$ cat src/rtl/dino_sprite_engine.sv
// Player sprite engine: jump trajectory FSM, run animation and raster-driven
// sprite-ROM addressing with a 3-clock pixel pipeline.
module dino_sprite_engine #(
  parameter int SPR_W      = 32,
  parameter int SPR_H      = 72,
  parameter int NUM_FRAMES = 2,
  parameter int JUMP_FRAME = 0,
  parameter int BASE_X     = 160,
  parameter int GROUND_Y   = 160,
  parameter int JUMP_H     = 64,
  parameter int JUMP_STEP  = 4,
  parameter int HOLD_TICKS = 6,
  parameter int ANIM_TICKS = 8,
  parameter int ADDR_W     = $clog2(NUM_FRAMES*SPR_W*SPR_H)
) (
  input  logic              clk,
  input  logic              rst,
  input  logic [10:0]       hor_reg,
  input  logic [9:0]        ver_reg,
  input  logic              frame_tick,
  input  logic              SpaceFlag,
  input  logic              breakGameFlag,
  output logic [ADDR_W-1:0] rom_addr,
  input  logic              rom_data,
  output logic              q,
  output logic              airborne,
  output logic [12:0]       DinoPosHorFrom,
  output logic [12:0]       DinoPosHorTo,
  output logic [12:0]       DinoPosVerFrom,
  output logic [12:0]       DinoPosVerTo
);

  localparam int FRAME_SZ = SPR_W * SPR_H;
  localparam int FS_W     = (NUM_FRAMES > 1) ? $clog2(NUM_FRAMES) : 1;
  localparam int HC_W     = $clog2(HOLD_TICKS + 1);
  localparam int AC_W     = $clog2(ANIM_TICKS + 1);
  localparam logic [12:0] X_LO = 13'(BASE_X);
  localparam logic [12:0] X_HI = 13'(BASE_X + SPR_W - 1);

  typedef enum logic [1:0] {ST_GROUND, ST_RISE, ST_HOLD, ST_FALL} state_t;

  state_t            state_q;
  logic [12:0]       y_off_q;
  logic [HC_W-1:0]   hold_cnt_q;
  logic [AC_W-1:0]   anim_cnt_q;
  logic [FS_W-1:0]   frame_sel_q;
  logic              jump_pend_q;
  logic              airborne_q;

  logic              advance;
  logic [13:0]       y_sum;
  logic [12:0]       top;
  logic [12:0]       bot;

  assign advance = frame_tick & ~breakGameFlag;
  assign y_sum   = {1'b0, y_off_q} + 14'(JUMP_STEP);
  assign top     = 13'(GROUND_Y) - y_off_q;
  assign bot     = top + 13'(SPR_H - 1);

  always_ff @(posedge clk) begin
    if (rst) begin
      state_q     <= ST_GROUND;
      y_off_q     <= '0;
      hold_cnt_q  <= '0;
      anim_cnt_q  <= '0;
      frame_sel_q <= '0;
      jump_pend_q <= 1'b0;
      airborne_q  <= 1'b0;
    end else begin
      if (state_q == ST_GROUND && SpaceFlag) jump_pend_q <= 1'b1;
      if (advance) begin
        unique case (state_q)
          ST_GROUND: begin
            if (jump_pend_q || SpaceFlag) begin
              state_q     <= ST_RISE;
              y_off_q     <= 13'(JUMP_STEP);
              jump_pend_q <= 1'b0;
              airborne_q  <= 1'b1;
            end else if (anim_cnt_q == AC_W'(ANIM_TICKS - 1)) begin
              anim_cnt_q  <= '0;
              frame_sel_q <= (frame_sel_q == FS_W'(NUM_FRAMES - 1)) ? '0
                                                                    : frame_sel_q + FS_W'(1);
            end else begin
              anim_cnt_q <= anim_cnt_q + AC_W'(1);
            end
          end
          ST_RISE: begin
            if (y_sum >= 14'(JUMP_H)) begin
              y_off_q    <= 13'(JUMP_H);
              hold_cnt_q <= '0;
              state_q    <= ST_HOLD;
            end else begin
              y_off_q <= y_sum[12:0];
            end
          end
          ST_HOLD: begin
            // Exit on the tick that finds the count already at its last value,
            // so the peak is held for HOLD_TICKS full ticks.
            hold_cnt_q <= hold_cnt_q + HC_W'(1);
            if (hold_cnt_q == HC_W'(HOLD_TICKS - 1)) state_q <= ST_FALL;
          end
          ST_FALL: begin
            if (y_off_q <= 13'(JUMP_STEP)) begin
              y_off_q    <= '0;
              state_q    <= ST_GROUND;
              airborne_q <= 1'b0;
            end else begin
              y_off_q <= y_off_q - 13'(JUMP_STEP);
            end
          end
          default: state_q <= ST_GROUND;
        endcase
      end
    end
  end

  logic [FS_W-1:0]   frame_sel;
  logic [12:0]       hor_ext;
  logic [12:0]       ver_ext;
  logic [12:0]       dv;
  logic [12:0]       dh;
  logic              hit_d;
  logic [ADDR_W-1:0] rom_addr_d;

  logic              hit_d1_q;
  logic              hit_d2_q;
  logic [ADDR_W-1:0] rom_addr_q;
  logic              q_q;

  assign frame_sel = airborne_q ? FS_W'(JUMP_FRAME) : frame_sel_q;
  assign hor_ext   = {2'b00, hor_reg};
  assign ver_ext   = {3'b000, ver_reg};
  assign dv        = ver_ext - top;
  assign dh        = hor_ext - X_LO;

  always_comb begin
    hit_d      = (hor_ext >= X_LO) && (hor_ext <= X_HI) &&
                 (ver_ext >= top)  && (ver_ext <= bot);
    rom_addr_d = '0;
    if (hit_d)
      rom_addr_d = ADDR_W'(32'(frame_sel) * 32'(FRAME_SZ) +
                           32'(dv) * 32'(SPR_W) + 32'(dh));
  end

  always_ff @(posedge clk) begin
    if (rst) begin
      hit_d1_q   <= 1'b0;
      hit_d2_q   <= 1'b0;
      rom_addr_q <= '0;
      q_q        <= 1'b0;
    end else begin
      hit_d1_q   <= hit_d;
      rom_addr_q <= rom_addr_d;
      hit_d2_q   <= hit_d1_q;
      q_q        <= rom_data & hit_d2_q;
    end
  end

  assign rom_addr       = rom_addr_q;
  assign q              = q_q;
  assign airborne       = airborne_q;
  assign DinoPosHorFrom = X_LO;
  assign DinoPosHorTo   = X_HI;
  assign DinoPosVerFrom = top;
  assign DinoPosVerTo   = bot;

endmodule

$ cat config.mk
export PLATFORM = ihp-sg13g2
export DESIGN_NAME = dino_sprite_engine
export DESIGN_NICKNAME = d
export VERILOG_FILES = /design/src/rtl/dino_sprite_engine.sv
export SDC_FILE = /design/constraint.sdc
export NUM_CORES = 1
export LEC_CHECK = 0
export BUFFER_PORTS_ARGS = -buffer_cell sg13g2_buf_2
export CAP_MARGIN = 20
export CORE_MARGIN = 17
export CORE_UTILIZATION = 55
export CTS_BUF_LIST = sg13g2_buf_2 sg13g2_buf_4 sg13g2_buf_8
export DETAILED_ROUTE_END_ITERATION = 8
export GPL_TIMING_DRIVEN = 0
export HOLD_SLACK_MARGIN = 0.03
export PLACE_DENSITY = 0.82
export SYNTH_ARGS = -nofsm -noshare
export SYNTH_HDL_FRONTEND = slang
export SYNTH_SLANG_ARGS = --single-unit
$ cat constraint.sdc
create_clock -name clk -period 2.05 [get_ports clk]
set_input_delay 0.205 -clock clk [delete_from_list [all_inputs] [get_ports clk]]
set_output_delay 0.205 -clock clk [all_outputs]
set_load 0.005 [all_outputs]
# ---- Yosys cells after proc, flatten, opt, wreduce, memory -nomap -nowiden
# Index checks and enable logic that the tools add are counted.
dict set report word_totals {
  ff_bits 41
  out_inout_bits 67
  word_cells 80
}
dict set report classes {
  add_sub_neg 11
  mul 1
  order_cmp 6
  n_eq_ne 9
  n_mux 21
  n_bitwise 5
  n_reduce_logical 16
}
# operator n
set op_table {}
lappend op_table {{13-bit 2-to-1 mux} 3}
lappend op_table {{13-bit one-hot mux with 3 select lines} 1}
lappend op_table {{13-bit adder} 2}
lappend op_table {{13-bit by 3-bit adder with 14-bit output (second input constant)} 1}
lappend op_table {{14-bit by 7-bit >= comparator with 1-bit output (second input constant)} 1}
lappend op_table {{13-bit by 7-bit adder with 13-bit output (second input constant)} 1}
lappend op_table {{10-bit by 13-bit >= comparator with 1-bit output} 1}
lappend op_table {{10-bit by 13-bit less-or-equal comparator with 1-bit output} 1}
lappend op_table {{13-bit by 3-bit less-or-equal comparator with 1-bit output (second input constant)} 1}
lappend op_table {{13-bit by 3-bit subtractor with 13-bit output (second input constant)} 1}
lappend op_table {{8-bit by 13-bit subtractor with 13-bit output (first input constant)} 1}
lappend op_table {{11-bit by 8-bit subtractor with 12-bit output (second input constant)} 1}
lappend op_table {{11-bit by 8-bit >= comparator with 1-bit output (second input constant)} 1}
lappend op_table {{11-bit by 8-bit less-or-equal comparator with 1-bit output (second input constant)} 1}
lappend op_table {{3-bit AND reduction} 3}
lappend op_table {{1-bit 2-to-1 mux} 8}
lappend op_table {{2-bit 2-to-1 mux} 4}
lappend op_table {{2-bit one-hot mux with 4 select lines} 1}
lappend op_table {{4-bit AND reduction} 2}
lappend op_table {{8-bit subtractor} 1}
lappend op_table {{2-bit inequality test (second input constant)} 3}
lappend op_table {{3-bit one-hot mux with 2 select lines} 1}
lappend op_table {{1-bit by 4-bit multiplier with 5-bit output (second input constant)} 1}
lappend op_table {{5-bit AND reduction} 1}
lappend op_table {{other kinds (19)} 27}

# ---- Logic depth before layout (Yosys ltp)
# Gate-level depths: netlist of run 1.
dict set report logic_depth {
  word_depth 6
  mapped_depth 14
  mapped_depth_nobuf 10
}

# ---- Least setup slack after synthesis of run 1
# OpenSTA, ideal clock, no wires.
dict set report synth_timing {
  path_kind {register to register}
  startpoint {register y_off_q[3]}
  endpoint {register rom_addr_q[11] (netlist: rom_addr[11])}
  setup_ns 0.121
  t_arrival_ns 1.577
  required_time_ns 1.929
  path_slack_ns 0.352
  path_stages_with_launch 15
  path_cell_list {dfrbpq_1 > buf_16 > or3_1 > buf_4 > a21oi_1 > nor2b_2 > nand2b_2 > nor2b_1 > xnor2_1 > nor4_1 > nand3_1 > a21o_1 > buf_4 > buf_8 > nor2_2}
}
dict set report synth_via {
  elab_chain_cells 6
  word_cells_on_any_way 11
  cone_classes {add/sub: 5; order compare: 2; bitwise: 1; reduce/logical: 3}
}
# item line
set synth_rtl {}
lappend synth_rtl {{start, declared} 43} ;# logic [12:0] y_off_q;
lappend synth_rtl {{start signal, assigned} 76} ;# y_off_q <= 13'(JUMP_STEP);
lappend synth_rtl {{start signal, assigned} 89} ;# y_off_q <= 13'(JUMP_H);
lappend synth_rtl {{start signal, assigned} 93} ;# y_off_q <= y_sum[12:0];
lappend synth_rtl {{8-bit by 13-bit subtractor with 13-bit output (*)} 57} ;# assign top = 13'(GROUND_Y) - y_off_q;
lappend synth_rtl {{via DinoPosVerFrom[12]} 29} ;# output logic [12:0] DinoPosVerFrom,
lappend synth_rtl {{13-bit by 7-bit adder with 13-bit output or 10-bit by 13-bit >= comparator with 1-bit output (tied branches)} {58, 138}}
lappend synth_rtl {{10-bit by 13-bit less-or-equal comparator with 1-bit output or 1-bit logical AND (tied branches)} {138, 137}}
lappend synth_rtl {{1-bit logical AND (*)} 138} ;# (ver_ext >= top) && (ver_ext <= bot);
lappend synth_rtl {{1-bit NOT (no line) (*)} --}
lappend synth_rtl {{2-bit OR reduction (no line) (*)} --}
lappend synth_rtl {{end signal, assigned} 153} ;# rom_addr_q <= rom_addr_d;
lappend synth_rtl {{end, declared} 127} ;# logic [ADDR_W-1:0] rom_addr_q;
# The timed path passes the listed nets; every way through them passes the cells marked *.
# A chain may end at the register's enable or synchronous reset.

# ---- Worst setup path in the final report of run 1
dict set report layout_timing {
  startpoint {register y_off_q[3]}
  endpoint {register rom_addr_q[11] (netlist: rom_addr[11])}
}
dict set report layout_via {
  elab_chain_cells 6
  word_cells_on_any_way 11
  cone_classes {add/sub: 5; order compare: 2; bitwise: 1; reduce/logical: 3}
}
# item line
set layout_rtl {}
lappend layout_rtl {{8-bit by 13-bit subtractor with 13-bit output (*)} 57}
lappend layout_rtl {{parallel branches: the longest is 5 deep, another holds 13-bit adder} --}
# Mark *: on every way between the ends.

==> summary.txt, run 1 <==
Status
  • Status: finished clean

Synth
  • Post-Synthesis Cells: 459
  • Warnings from Yosys: 1
  • Syn_area_per_cell: 13.1 µm²
  • FF+latch count, synth: 39
  • Largest cells by area after synthesis: dfrbpq_1, xnor2_1, o21ai_1, buf_1, a21oi_1
  • Yosys top cell area share: 31.7%
  • Ys flop type: dfrbpq_1
  • Most frequent cell after synthesis: buf_1
  • Register area share after synthesis: 31.7%
  • Synth cell count leaders: buf_1, o21ai_1, nor2_1, dfrbpq_1, xnor2_1
  • Netlist cell types: 38
  • Area leader, netlist: dfrbpq_1
  • Cell Area, Synth: 0.00602 mm²

Global route
  • Initial antenna violation count: 0
  • Overall routing resource usage: 8.88%
  • Largest net degree at the start of global routing: 9
  • Total gr overflow: 0
  • Global-route wire length before repair: 19.6 mm
  • Vias in the first global route: 3194

Worst hold path
  • Hold path start: rom_data
  • Worst min-delay path category: input port to flip-flop
  • Hold path endpoint: q$_SDFF_PP0_
  • Hold Path Depth: 2

Final layout
  • Seq. cell area: 0.00192 mm²
  • Final #Nets: 645
  • Filler-free cell count of the finished design: 617
  • Multi-input gate area: 0.00329 mm²
  • Number of fill cells: 583
  • Fraction of layout cells with a size suffix above 1: 18.3%
  • Antenna diodes: 0
  • Layout area overhead: 22.7%

Clocking
  • Clock Path Buffers: 2
  • CTS H-tree lvls: 3
  • Clock latency on the worst-skew pair: 0.23 ns
  • Cts bufs inserted: 9
  • CTS tree: built
  • Root Buffer: buf_4
  • TritonCTS Sinks: 39
  • Clk slew on worst S/H paths: 0.05 ns
  • # hold bufs at CTS: 0

Setup path
  • Element type at the critical path start: flip-flop
  • Worst Setup End Kind: flip-flop
  • Worst r2r src: y_off_q[3]$_SDFFE_PP0P_
  • R2R Path End: rom_addr[11]$_SDFF_PP0_
  • Crit-path max cell delay: 0.23 ns
  • R2R cell count: 16
  • Type of the worst setup path: flip-flop to flip-flop
  • CP Data Required Time: 2.17 ns
  • R2r setup slk: 0.12 ns
  • Max FO, Critical Path: 8
  • Arrival time at the worst endpoint: 2.04 ns
  • Cells along the critical path: buf_16 -> or3_1 -> buf_4 -> buf_4 -> nand4_1 -> buf_2 -> a221oi_1 -> nand3_1 -> o21ai_1 -> o21ai_1 -> nand3_1 -> a21o_1 -> buf_4 -> buf_8 -> buf_4 -> nor2_2
  • Most common cell on crit path: buf_4
  • Slowest cell on crit path: a221oi_1

Timing
  • Slew HR: 86.3%
  • Worst Tran Pin Value: 0.344 ns
  • RSZ-0062 raised after global routing: no
  • Final Skew: 0.00852 ns
  • Total negative slack: 0 ns
  • Final period utilization: 93.9%
  • Hold Fails Final Rpt: 0
  • Final setup fails: 0
  • Max Freq: 0.519 GHz
  • Pins Over Slew Limit: 0
  • Min Tclk post-route: 1.93 ns
  • Max-fanout violation count: 0

Pwr
  • Peak supply drop: 5760 µV
  • Clock power frac: 20.7%
  • LEAKAGE: 234 nW
  • Switching share of power: 20.8%
  • Pwr/cell area: 225 mW/mm²
  • Pint: 0.00132 W
  • Overall Power: 0.00166 W
  • Part of the power in registers: 62.5%
  • Sw power: 0.000345 W
  • Comb pwr share: 16.8%

Die
  • Die area: 0.0192 mm²
  • Die Y-Extent: 139 µm
  • Die width: 139 µm
  • Row count: 27
  • N_taps: 0
  • # IOs: 94
  • Core region area: 0.0106 mm²
  • Starting Density: 56.7%

Detailed routing
  • Wire length on Metal4: 713 µm
  • Max Used Layer: Metal5
  • Wire per inst: 20.2 µm
  • Final ANT Viol Nets: 0
  • Vias/cell: 5.37
  • Metal3 wire length: 4.86 mm
  • Iter 0 DRT Violations: 300
  • Final wirelength: 12.5 mm
  • Wl on Metal2: 6.89 mm
  • Drt first pass iters: 5
  • DRC violations left: 0
  • Via count: 3315

Place
  • Detailed placement HPWL: 10.2 mm
  • Final Wtd Congestion: 0.502
  • Placed instance count: 600
  • Port bufs: 58

Flow run
  • Max-cap viol count: 0
worst max path at each step:
stage	start	end	slack (ns)	cells after the start
2_1_floorplan	y_off_q[3]$_SDFFE_PP0P_	rom_addr[11]$_SDFF_PP0_	0.35	14
3_3_place_gp	y_off_q[3]$_SDFFE_PP0P_	rom_addr[11]$_SDFF_PP0_	0.13	14
3_5_place_dp	y_off_q[3]$_SDFFE_PP0P_	rom_addr[9]$_SDFF_PP0_	-0.21	16
4_1_cts	y_off_q[3]$_SDFFE_PP0P_	rom_addr[9]$_SDFF_PP0_	0.002	16
5_1_grt	y_off_q[6]$_SDFFE_PP0P_	rom_addr[3]$_SDFF_PP0_	0.005	13
6_report	y_off_q[3]$_SDFFE_PP0P_	rom_addr[11]$_SDFF_PP0_	0.12	16
kinds of logic after synthesis:
family          synth area share, %
xor+xnor                       11.8
simple gates                   25.6
flops                          31.7
compound gates                 16.6
buf+inv                        13.8
mux                           0.301
other cells                   0.241
power groups by stage:
stage	logic (W)	clock network, W	registers (W)
2_1_floorplan	0.000203	0	0.00105
3_3_place_gp	0.000253	0	0.00105
3_5_place_dp	0.000267	0	0.00105
4_1_cts	0.000270	0.000360	0.00104
5_1_grt	0.000310	0.000398	0.00104
6_report	0.000279	0.000344	0.00104
area by class of cell:
cell class,instances,area share [%]
Clock buffer,9,1.77
Timing Repair Buffer,81,9.65
Clock inverter,1,0.0736
Tie cell,69,6.77
Sequential cell,39,25.9
Buffer,65,8.93
Inverter,31,2.31
Multi-Input combinational cell,322,44.6
placed cells by master, fill, tap and decap left out, types with 6 or more instances in the layout:
cell	Yosys	layout
buf_1	50	67
tielo	1	19
nand2_1	24	24
a21o_1	6	6
xnor2_1	36	36
and2_1	11	11
nor2_1	42	42
nor3_1	14	14
nor2b_1	13	12
buf_4	4	15
xor2_1	13	13
a221oi_1	10	10
o21ai_1	44	44
inv_1	30	31
nand4_1	9	9
nor2_2	9	9
nand3_1	12	12
dfrbpq_1	39	36
buf_2	6	68
a21oi_1	34	32
tiehi	1	50
nand2b_1	13	13
per-layer routing:
| layer | track usage (%) | vias to the layer above |
|---|---|---|
| Metal4 | 0.436 | 4 |
| Metal1 | - | 1770 |
| Metal3 | 12.1 | 116 |
| Metal5 | 0 | - |
| Metal2 | 24.6 | 1425 |
stage by stage:
stage	worst slack, ns	cell area, µm²	utilization (%)	hold slack, ns
finish	0.124	7390	69.5	0.130
global route	0.00519	7390	69.5	0.111
CTS	0.00202	7330	69.0	0.120
detailed placement	-0.210	7150	67.3	0.258
global placement	0.134	7040	66.2	0.258
floorplan	0.352	6510	-	0.246
registers in the layout (all words and copies together) (netlist names):
signal and count:
airborne 1, anim_cnt_q 4, frame_sel_q 1, hit_d1_q 1, hit_d2_q 1, hold_cnt_q 3, jump_pend_q 1, q 1
rom_addr 13, state_q 2, y_off_q 11
critical path: cells and delay by family, from the launching register on:
family / cells / cell delay, ns
compound gates: 4 / 0.50
buf+inv: 7 / 0.72
flops: 1 / 0.21
simple gates: 5 / 0.38
timing repair:
item,CTS,global route
setup buffers,2,5
resized for setup,6,8
endpoints found under the setup margin,8,9
pin swaps,2,4
(Power assumes the default switching activity.)
==> inputs of run 2 (changes only) <==
Settings changed: REMOVE_ABC_BUFFERS set to 1.
==> run 2 against run 1 <==
Clock power down 3%. Clock-buffer cell count unchanged. Register-to-register slack better by 0.03 ns. Design area down 7.8%. Power down 2.1%. Critical path depth down 2. Utilization down 5.4 points. Sequential cell count unchanged. Sequential share of layout area up 2.1 points. Combinational power down 9.0%. Critical endpoint is now rom_addr[12]$_SDFF_PP0_. Highest routed layer is now Metal4.
==> summary.txt, run 2 (same netlist as run 1, synthesis figures left out) <==
Worst hold path
  • Worst min-delay path category: input port to flip-flop
  • Hold Path Depth: 3 (+1)
  • Hold path endpoint: rom_addr[3]$_SDFF_PP0_
  • Hold path start: hor_reg[3]

Setup path
  • R2R Path End: rom_addr[12]$_SDFF_PP0_
  • CP Data Required Time: 2.15 ns (-0.02 ns)
  • Element type at the critical path start: flip-flop
  • R2R cell count: 14 (-2)
  • Slowest cell on crit path: dfrbpq_2
  • Cell family with most CP delay: buffers and inverters
  • Most common cell on crit path: buf_2
  • Max FO, Critical Path: 8 (unchanged)
  • Cells along the critical path: buf_2 -> or3_1 -> buf_4 -> nand4_1 -> buf_2 -> buf_1 -> xnor2_1 -> xnor2_1 -> nor3_1 -> a221oi_1 -> buf_2 -> o21ai_1 -> nand2_2 -> a21oi_2
  • Worst r2r src: y_off_q[2]$_SDFFE_PP0P_
  • Crit-path max cell delay: 0.24 ns (about the same)
  • Type of the worst setup path: flip-flop to flip-flop
  • Arrival time at the worst endpoint: 2.00 ns (-0.04 ns)
  • Worst Setup End Kind: flip-flop
  • Worst path buffer plus inverter count: 5 (-2)
  • R2r setup slk: 0.16 ns (+0.03 ns)

Final layout
  • Number of fill cells: 591 (+1.4%)
  • Antenna diodes: 0 (unchanged)
  • Max reg flops: 13 (unchanged)
  • Seq. cell area: 0.00191 mm² (-0.19%)
  • Layout area overhead: 13.1%
  • Most frequent cells in the layout: buf_2, tiehi, o21ai_1
  • Multi-input gate area: 0.00328 mm² (-0.44%)
  • Most common cell after layout, fill and taps aside: buf_2
  • Final #Nets: 591 (-8.4%)
  • Final Core Density: 64.1% (-5.4 points)
  • Fraction of layout cells with a size suffix above 1: 18.1% (-0.20 points)

Timing
  • Final WS setup: 0.158 ns (+0.0340 ns)
  • Min Tclk post-route: 1.89 ns (-0.0340 ns)
  • Max Freq: 0.529 GHz (+1.8%)
  • Slew HR: 87.5% (+1.2 points)
  • Worst Tran Pin Value: 0.313 ns (-0.0307 ns)
  • Pins Over Slew Limit: 0 (unchanged)
  • Hold Fails Final Rpt: 0 (unchanged)
  • Max-fanout violation count: 0 (unchanged)
  • Final setup fails: 0 (unchanged)
  • Final Skew: 0.00580 ns (-0.00272 ns)
  • RSZ-0062 raised after global routing: no
  • Final period utilization: 92.3% (-1.7 points)

Global route
  • Total gr overflow: 0 (unchanged)
  • Initial antenna violation count: 0 (unchanged)
  • Overall routing resource usage: 8.28% (-0.61 points)
  • Largest net degree at the start of global routing: 9 (unchanged)
  • Global-route wire length before repair: 18.3 mm (-6.9%)
  • Vias in the first global route: 2984 (-6.6%)

Clocking
  • CTS tree: built
  • Cts bufs inserted: 9 (unchanged)
  • Clock Path Buffers: 2 (unchanged)
  • Clock latency on the worst-skew pair: 0.23 ns (about the same)
  • Clk slew on worst S/H paths: 0.04 ns (about the same)
  • # hold bufs at CTS: 0 (unchanged)
  • CTS H-tree lvls: 3 (unchanged)
  • TritonCTS Sinks: 39 (unchanged)
  • Root Buffer: buf_4

Die
  • Die Y-Extent: 139 µm (unchanged)
  • Die area: 0.0192 mm² (unchanged)
  • Core region area: 0.0106 mm² (unchanged)
  • Die width: 139 µm (unchanged)
  • # IOs: 94 (unchanged)
  • N_taps: 0 (unchanged)
  • Starting Density: 56.7% (unchanged)
  • Row count: 27 (unchanged)

Pwr
  • Pwr/cell area: 239 mW/mm² (+6.2%)
  • LEAKAGE: 265 nW (+13%)
  • Peak supply drop: 2190 µV (-62%)

Detailed routing
  • Drt first pass iters: 5 (unchanged)
  • Wire per inst: 21.0 µm (+4.0%)
  • Via count: 3112 (-6.1%)
  • Final wirelength: 11.8 mm (-5.1%)
  • Vias/cell: 5.53 (+2.9%)
  • Iter 0 DRT Violations: 247 (-18%)
  • Final ANT Viol Nets: 0 (unchanged)
  • DRC violations left: 0 (unchanged)

Status
  • Status: finished clean

Place
  • Placement Setup Slack: -0.252 ns (-0.0430 ns)
  • Final Wtd Congestion: 0.549 (+9.4%)
  • Port bufs: 63 (+8.6%)
  • Detailed placement HPWL: 9.66 mm (-5.1%)

Flow run
  • Max-cap viol count: 0 (unchanged)
[run 2: cell count changes in the layout (fill, tap and decap cells not counted), sizes merged]
| cell | previous run | this run |
|---|---|---|
| buf | 155 | 101 |
[run 2: what timing repair did]
action	CTS	global route
setup endpoints to repair	14	14
gates resized for setup	8	5
pin swaps	1	2
cloned	0	0
setup buffers	3	1
endpoints found under the hold margin	0	0
[run 2: area by class of cell]
type                       count  share of cell area (%)
clock inverter                 1                  0.0799
sequential                    39                    28.1
multi-input combinational    322                    48.1
clock buffer                   9                    1.92
inverter                      31                    2.50
timing repair buffer          92                    11.9
tie                           69                    7.35
[run 2: metal layers]
| metal | part of all wire (%) | track usage (%) | wire length (µm) |
|---|---|---|---|
| Metal2 | 54 | 22.0 | 6340 |
| Metal3 | 42 | 12.2 | 4970 |
| Metal4 | 4.5 | 0.145 | 529 |
| Metal5 | 0 | 0 | 0 |
[run 2: where the power goes]
group / internal (W) / total, W / switching [W]
registers: 0.00104 / 0.00104 / 0.00000453
clock network: 0.000162 / 0.000333 / 0.000171
logic: 0.000102 / 0.000254 / 0.000152
total: 0.00130 / 0.00163 / 0.000327
[run 2: worst max-delay path by stage]
stage,startpoint,endpoint,slack (ns),cells after the start
finish,y_off_q[2]$_SDFFE_PP0P_,rom_addr[12]$_SDFF_PP0_,0.16,14
global route,y_off_q[3]$_SDFFE_PP0P_,rom_addr[6]$_SDFF_PP0_,0.009,13
CTS,y_off_q[2]$_SDFFE_PP0P_,rom_addr[7]$_SDFF_PP0_,0.008,14
detailed placement,y_off_q[2]$_SDFFE_PP0P_,rom_addr[7]$_SDFF_PP0_,-0.25,13
global placement,y_off_q[3]$_SDFFE_PP0P_,rom_addr[7]$_SDFF_PP0_,-0.21,9
floorplan,y_off_q[3]$_SDFFE_PP0P_,rom_addr[6]$_SDFF_PP0_,0.21,9
[run 2: tightest hold or removal path, stage by stage]
cell    delay, ns
buf_2        0.06
inv_1        0.04
nor2_2       0.03
[run 2: metrics by stage]
step                      area, µm²  instances  hold WS, ns  TNS, ns  total power, W
after global placement         6420        524        0.249    -2.63         0.00128
after detailed placement       6610        550        0.253    -3.17         0.00129
final                          6810        563        0.135        0         0.00163
after global routing           6810        563        0.107        0         0.00170
after floorplan                5850        461        0.243        0         0.00122
after CTS                      6800        563        0.121        0         0.00163
==> inputs of run 3 (changes only) <==
Settings changed: CORE_UTILIZATION 55 to 39, PLACE_DENSITY 0.82 to unset.
==> run 3 against run 2 <==
Maximum frequency decreased by 1.5%. Clock-buffer cell count unchanged. Non-clock buffer count rose by 2. Worst hold slack lost 0.0088 ns. Sequential cell count stayed put. Clock skew shrank 0.0031 ns. Routed wire length increased by 0.70%. Register-to-register slack worse by 0.03 ns. Die area up 30%.
==> summary.txt, run 3 (same netlist as run 1, synthesis figures left out) <==
Pwr
  • Pwr/cell area: 236 mW/mm² (-1.1%)
  • Overall Power: 0.00163 W (about the same)
  • LEAKAGE: 530 nW (+100%)
  • Peak supply drop: 2760 µV (+26%)

Clocking
  • Clk slew on worst S/H paths: 0.04 ns (about the same)
  • Cts bufs inserted: 9 (unchanged)
  • TritonCTS Sinks: 39 (unchanged)
  • Root Buffer: buf_4
  • Clock latency on the worst-skew pair: 0.23 ns (about the same)
  • CTS tree: built
  • Clock Path Buffers: 2 (unchanged)
  • CTS H-tree lvls: 3 (unchanged)

Die
  • Die width: 158 µm (+14%)
  • # IOs: 94 (unchanged)
  • Core region area: 0.0150 mm² (+41%)
  • Die Y-Extent: 158 µm (+14%)
  • N_taps: 0 (unchanged)
  • Starting Density: 40.2% (-16 points)
  • Row count: 32 (+19%)
  • Die area: 0.0251 mm² (+30%)

Timing
  • Final period utilization: 93.7% (+1.4 points)
  • Min Tclk post-route: 1.92 ns (+0.0291 ns)
  • Pins Over Slew Limit: 0 (unchanged)
  • Hold Fails Final Rpt: 0 (unchanged)
  • Final setup fails: 0 (unchanged)
  • Worst Tran Pin Value: 0.333 ns (+0.0195 ns)
  • Slew HR: 86.7% (-0.78 points)
  • Max Freq: 0.521 GHz (-1.5%)
  • Max-fanout violation count: 0 (unchanged)
  • RSZ-0062 raised after global routing: yes
  • Final Skew: 0.00273 ns (-0.00307 ns)

Final layout
  • Most common cell after layout, fill and taps aside: buf_2
  • Number of fill cells: 945 (+60%)
  • Fraction of layout cells with a size suffix above 1: 18.6% (+0.47 points)
  • Layout area overhead: 14.3%
  • Final #Nets: 593 (+0.34%)
  • Antenna diodes: 0 (unchanged)
  • Final Core Density: 46.0% (-18 points)
  • Max reg flops: 13 (unchanged)
  • Most frequent cells in the layout: buf_2, tiehi, o21ai_1

Detailed routing
  • DRC violations left: 0 (unchanged)
  • Final wirelength: 11.9 mm (+0.70%)
  • Final ANT Viol Nets: 0 (unchanged)
  • Vias/cell: 5.33 (-3.6%)
  • Wire per inst: 21.1 µm (+0.34%)
  • Drt first pass iters: 4 (-1)
  • Iter 0 DRT Violations: 127 (-49%)
  • Via count: 3010 (-3.3%)

Flow run
  • Max-cap viol count: 0 (unchanged)

Global route
  • Total gr overflow: 0 (unchanged)
  • Largest net degree at the start of global routing: 9 (unchanged)
  • Overall routing resource usage: 6.37% (-1.9 points)
  • Vias in the first global route: 3086 (+3.4%)
  • Initial antenna violation count: 0 (unchanged)
  • Global-route wire length before repair: 18.6 mm (+1.8%)

Setup path
  • Arrival time at the worst endpoint: 2.03 ns (+0.03 ns)
  • Most common cell on crit path: buf_4
  • Worst Setup End Kind: flip-flop
  • CP Data Required Time: 2.16 ns (about the same)
  • Max FO, Critical Path: 8 (unchanged)
  • Type of the worst setup path: flip-flop to flip-flop
  • Cells along the critical path: buf_4 -> buf_4 -> or3_1 -> buf_4 -> a21oi_2 -> nor2b_2 -> nand2b_2 -> nor2b_2 -> xnor2_1 -> nor4_1 -> nand3_1 -> a21o_2 -> buf_4 -> nor2_2
  • Crit-path max cell delay: 0.22 ns (-0.02 ns)
  • Element type at the critical path start: flip-flop
  • R2R cell count: 14 (unchanged)
  • Slowest cell on crit path: dfrbpq_2

Place
  • Final Wtd Congestion: 0.512 (-6.8%)
  • Detailed placement HPWL: 9.71 mm (+0.57%)
  • Port bufs: 63 (unchanged)

Worst hold path
  • Worst min-delay path category: input port to flip-flop
  • Hold Path Depth: 2 (-1)

Status
  • Status: finished clean
run 3: power breakdown:
group / switching, W / internal, W
registers: 0.00000408 / 0.00104
logic: 0.000149 / 0.000101
clock network: 0.000174 / 0.000162
run 3: final timing paths:
| kind | startpoint | end | slack [ns] |
|---|---|---|---|
| hold / removal | rom_data | q$_SDFF_PP0_ | 0.13 |
| setup reg to reg | y_off_q[2]$_SDFFE_PP0P_ | rom_addr[8]$_SDFF_PP0_ | 0.13 |
| hold reg to reg | hit_d1_q$_SDFF_PP0_ | hit_d2_q$_SDFF_PP0_ | 0.26 |
| setup / recovery | y_off_q[2]$_SDFFE_PP0P_ | rom_addr[8]$_SDFF_PP0_ | 0.13 |
run 3: layer usage:
metal | wire length [µm] | vias to the layer above | global-route usage (%)
Metal1 | - | 1662 | -
Metal3 | 5260 | 40 | 9.86
Metal2 | 6470 | 1308 | 16.3
Metal4 | 201 | 0 | 0
Metal5 | 0 | - | 0
run 3: cell type report:
class	instances	area (µm²)	area share (%)
clock buffer	9	131	1.90
multi-input combinational	322	3280	47.7
clock inverter	1	5.44	0.0791
timing repair buffer	94	882	12.8
tie	69	501	7.27
sequential	39	1910	27.8
inverter	31	171	2.48
run 3: stage by stage:
stage	area, µm²	cells	TNS (ns)	hold slack [ns]	worst slack, ns
after floorplan	5850	461	0	0.243	0.207
after CTS	6790	559	0	0.118	0.0144
after global placement	6420	524	-3.39	0.249	-0.268
after detailed placement	6610	550	-6.24	0.252	-0.571
final	6890	565	0	0.126	0.129
after global routing	6890	565	-0.00621	0.0970	-0.00350
run 3: critical path, delay by kind of cell (launching register included):
family / cells / cell delay, ns
AO/OA/AOI/OAI: 2 / 0.29
flip-flops: 1 / 0.22
XOR/XNOR: 1 / 0.09
AND/OR/NAND/NOR: 7 / 0.75
buffers and inverters: 4 / 0.44
run 3: repair_timing:
| action | in CTS | in global routing |
|---|---|---|
| endpoints found under the setup margin | 20 | 16 |
| hold buffers | 0 | 0 |
| gates resized for setup | 14 | 8 |
| pin swaps | 0 | 3 |
| setup buffers | 1 | 6 |
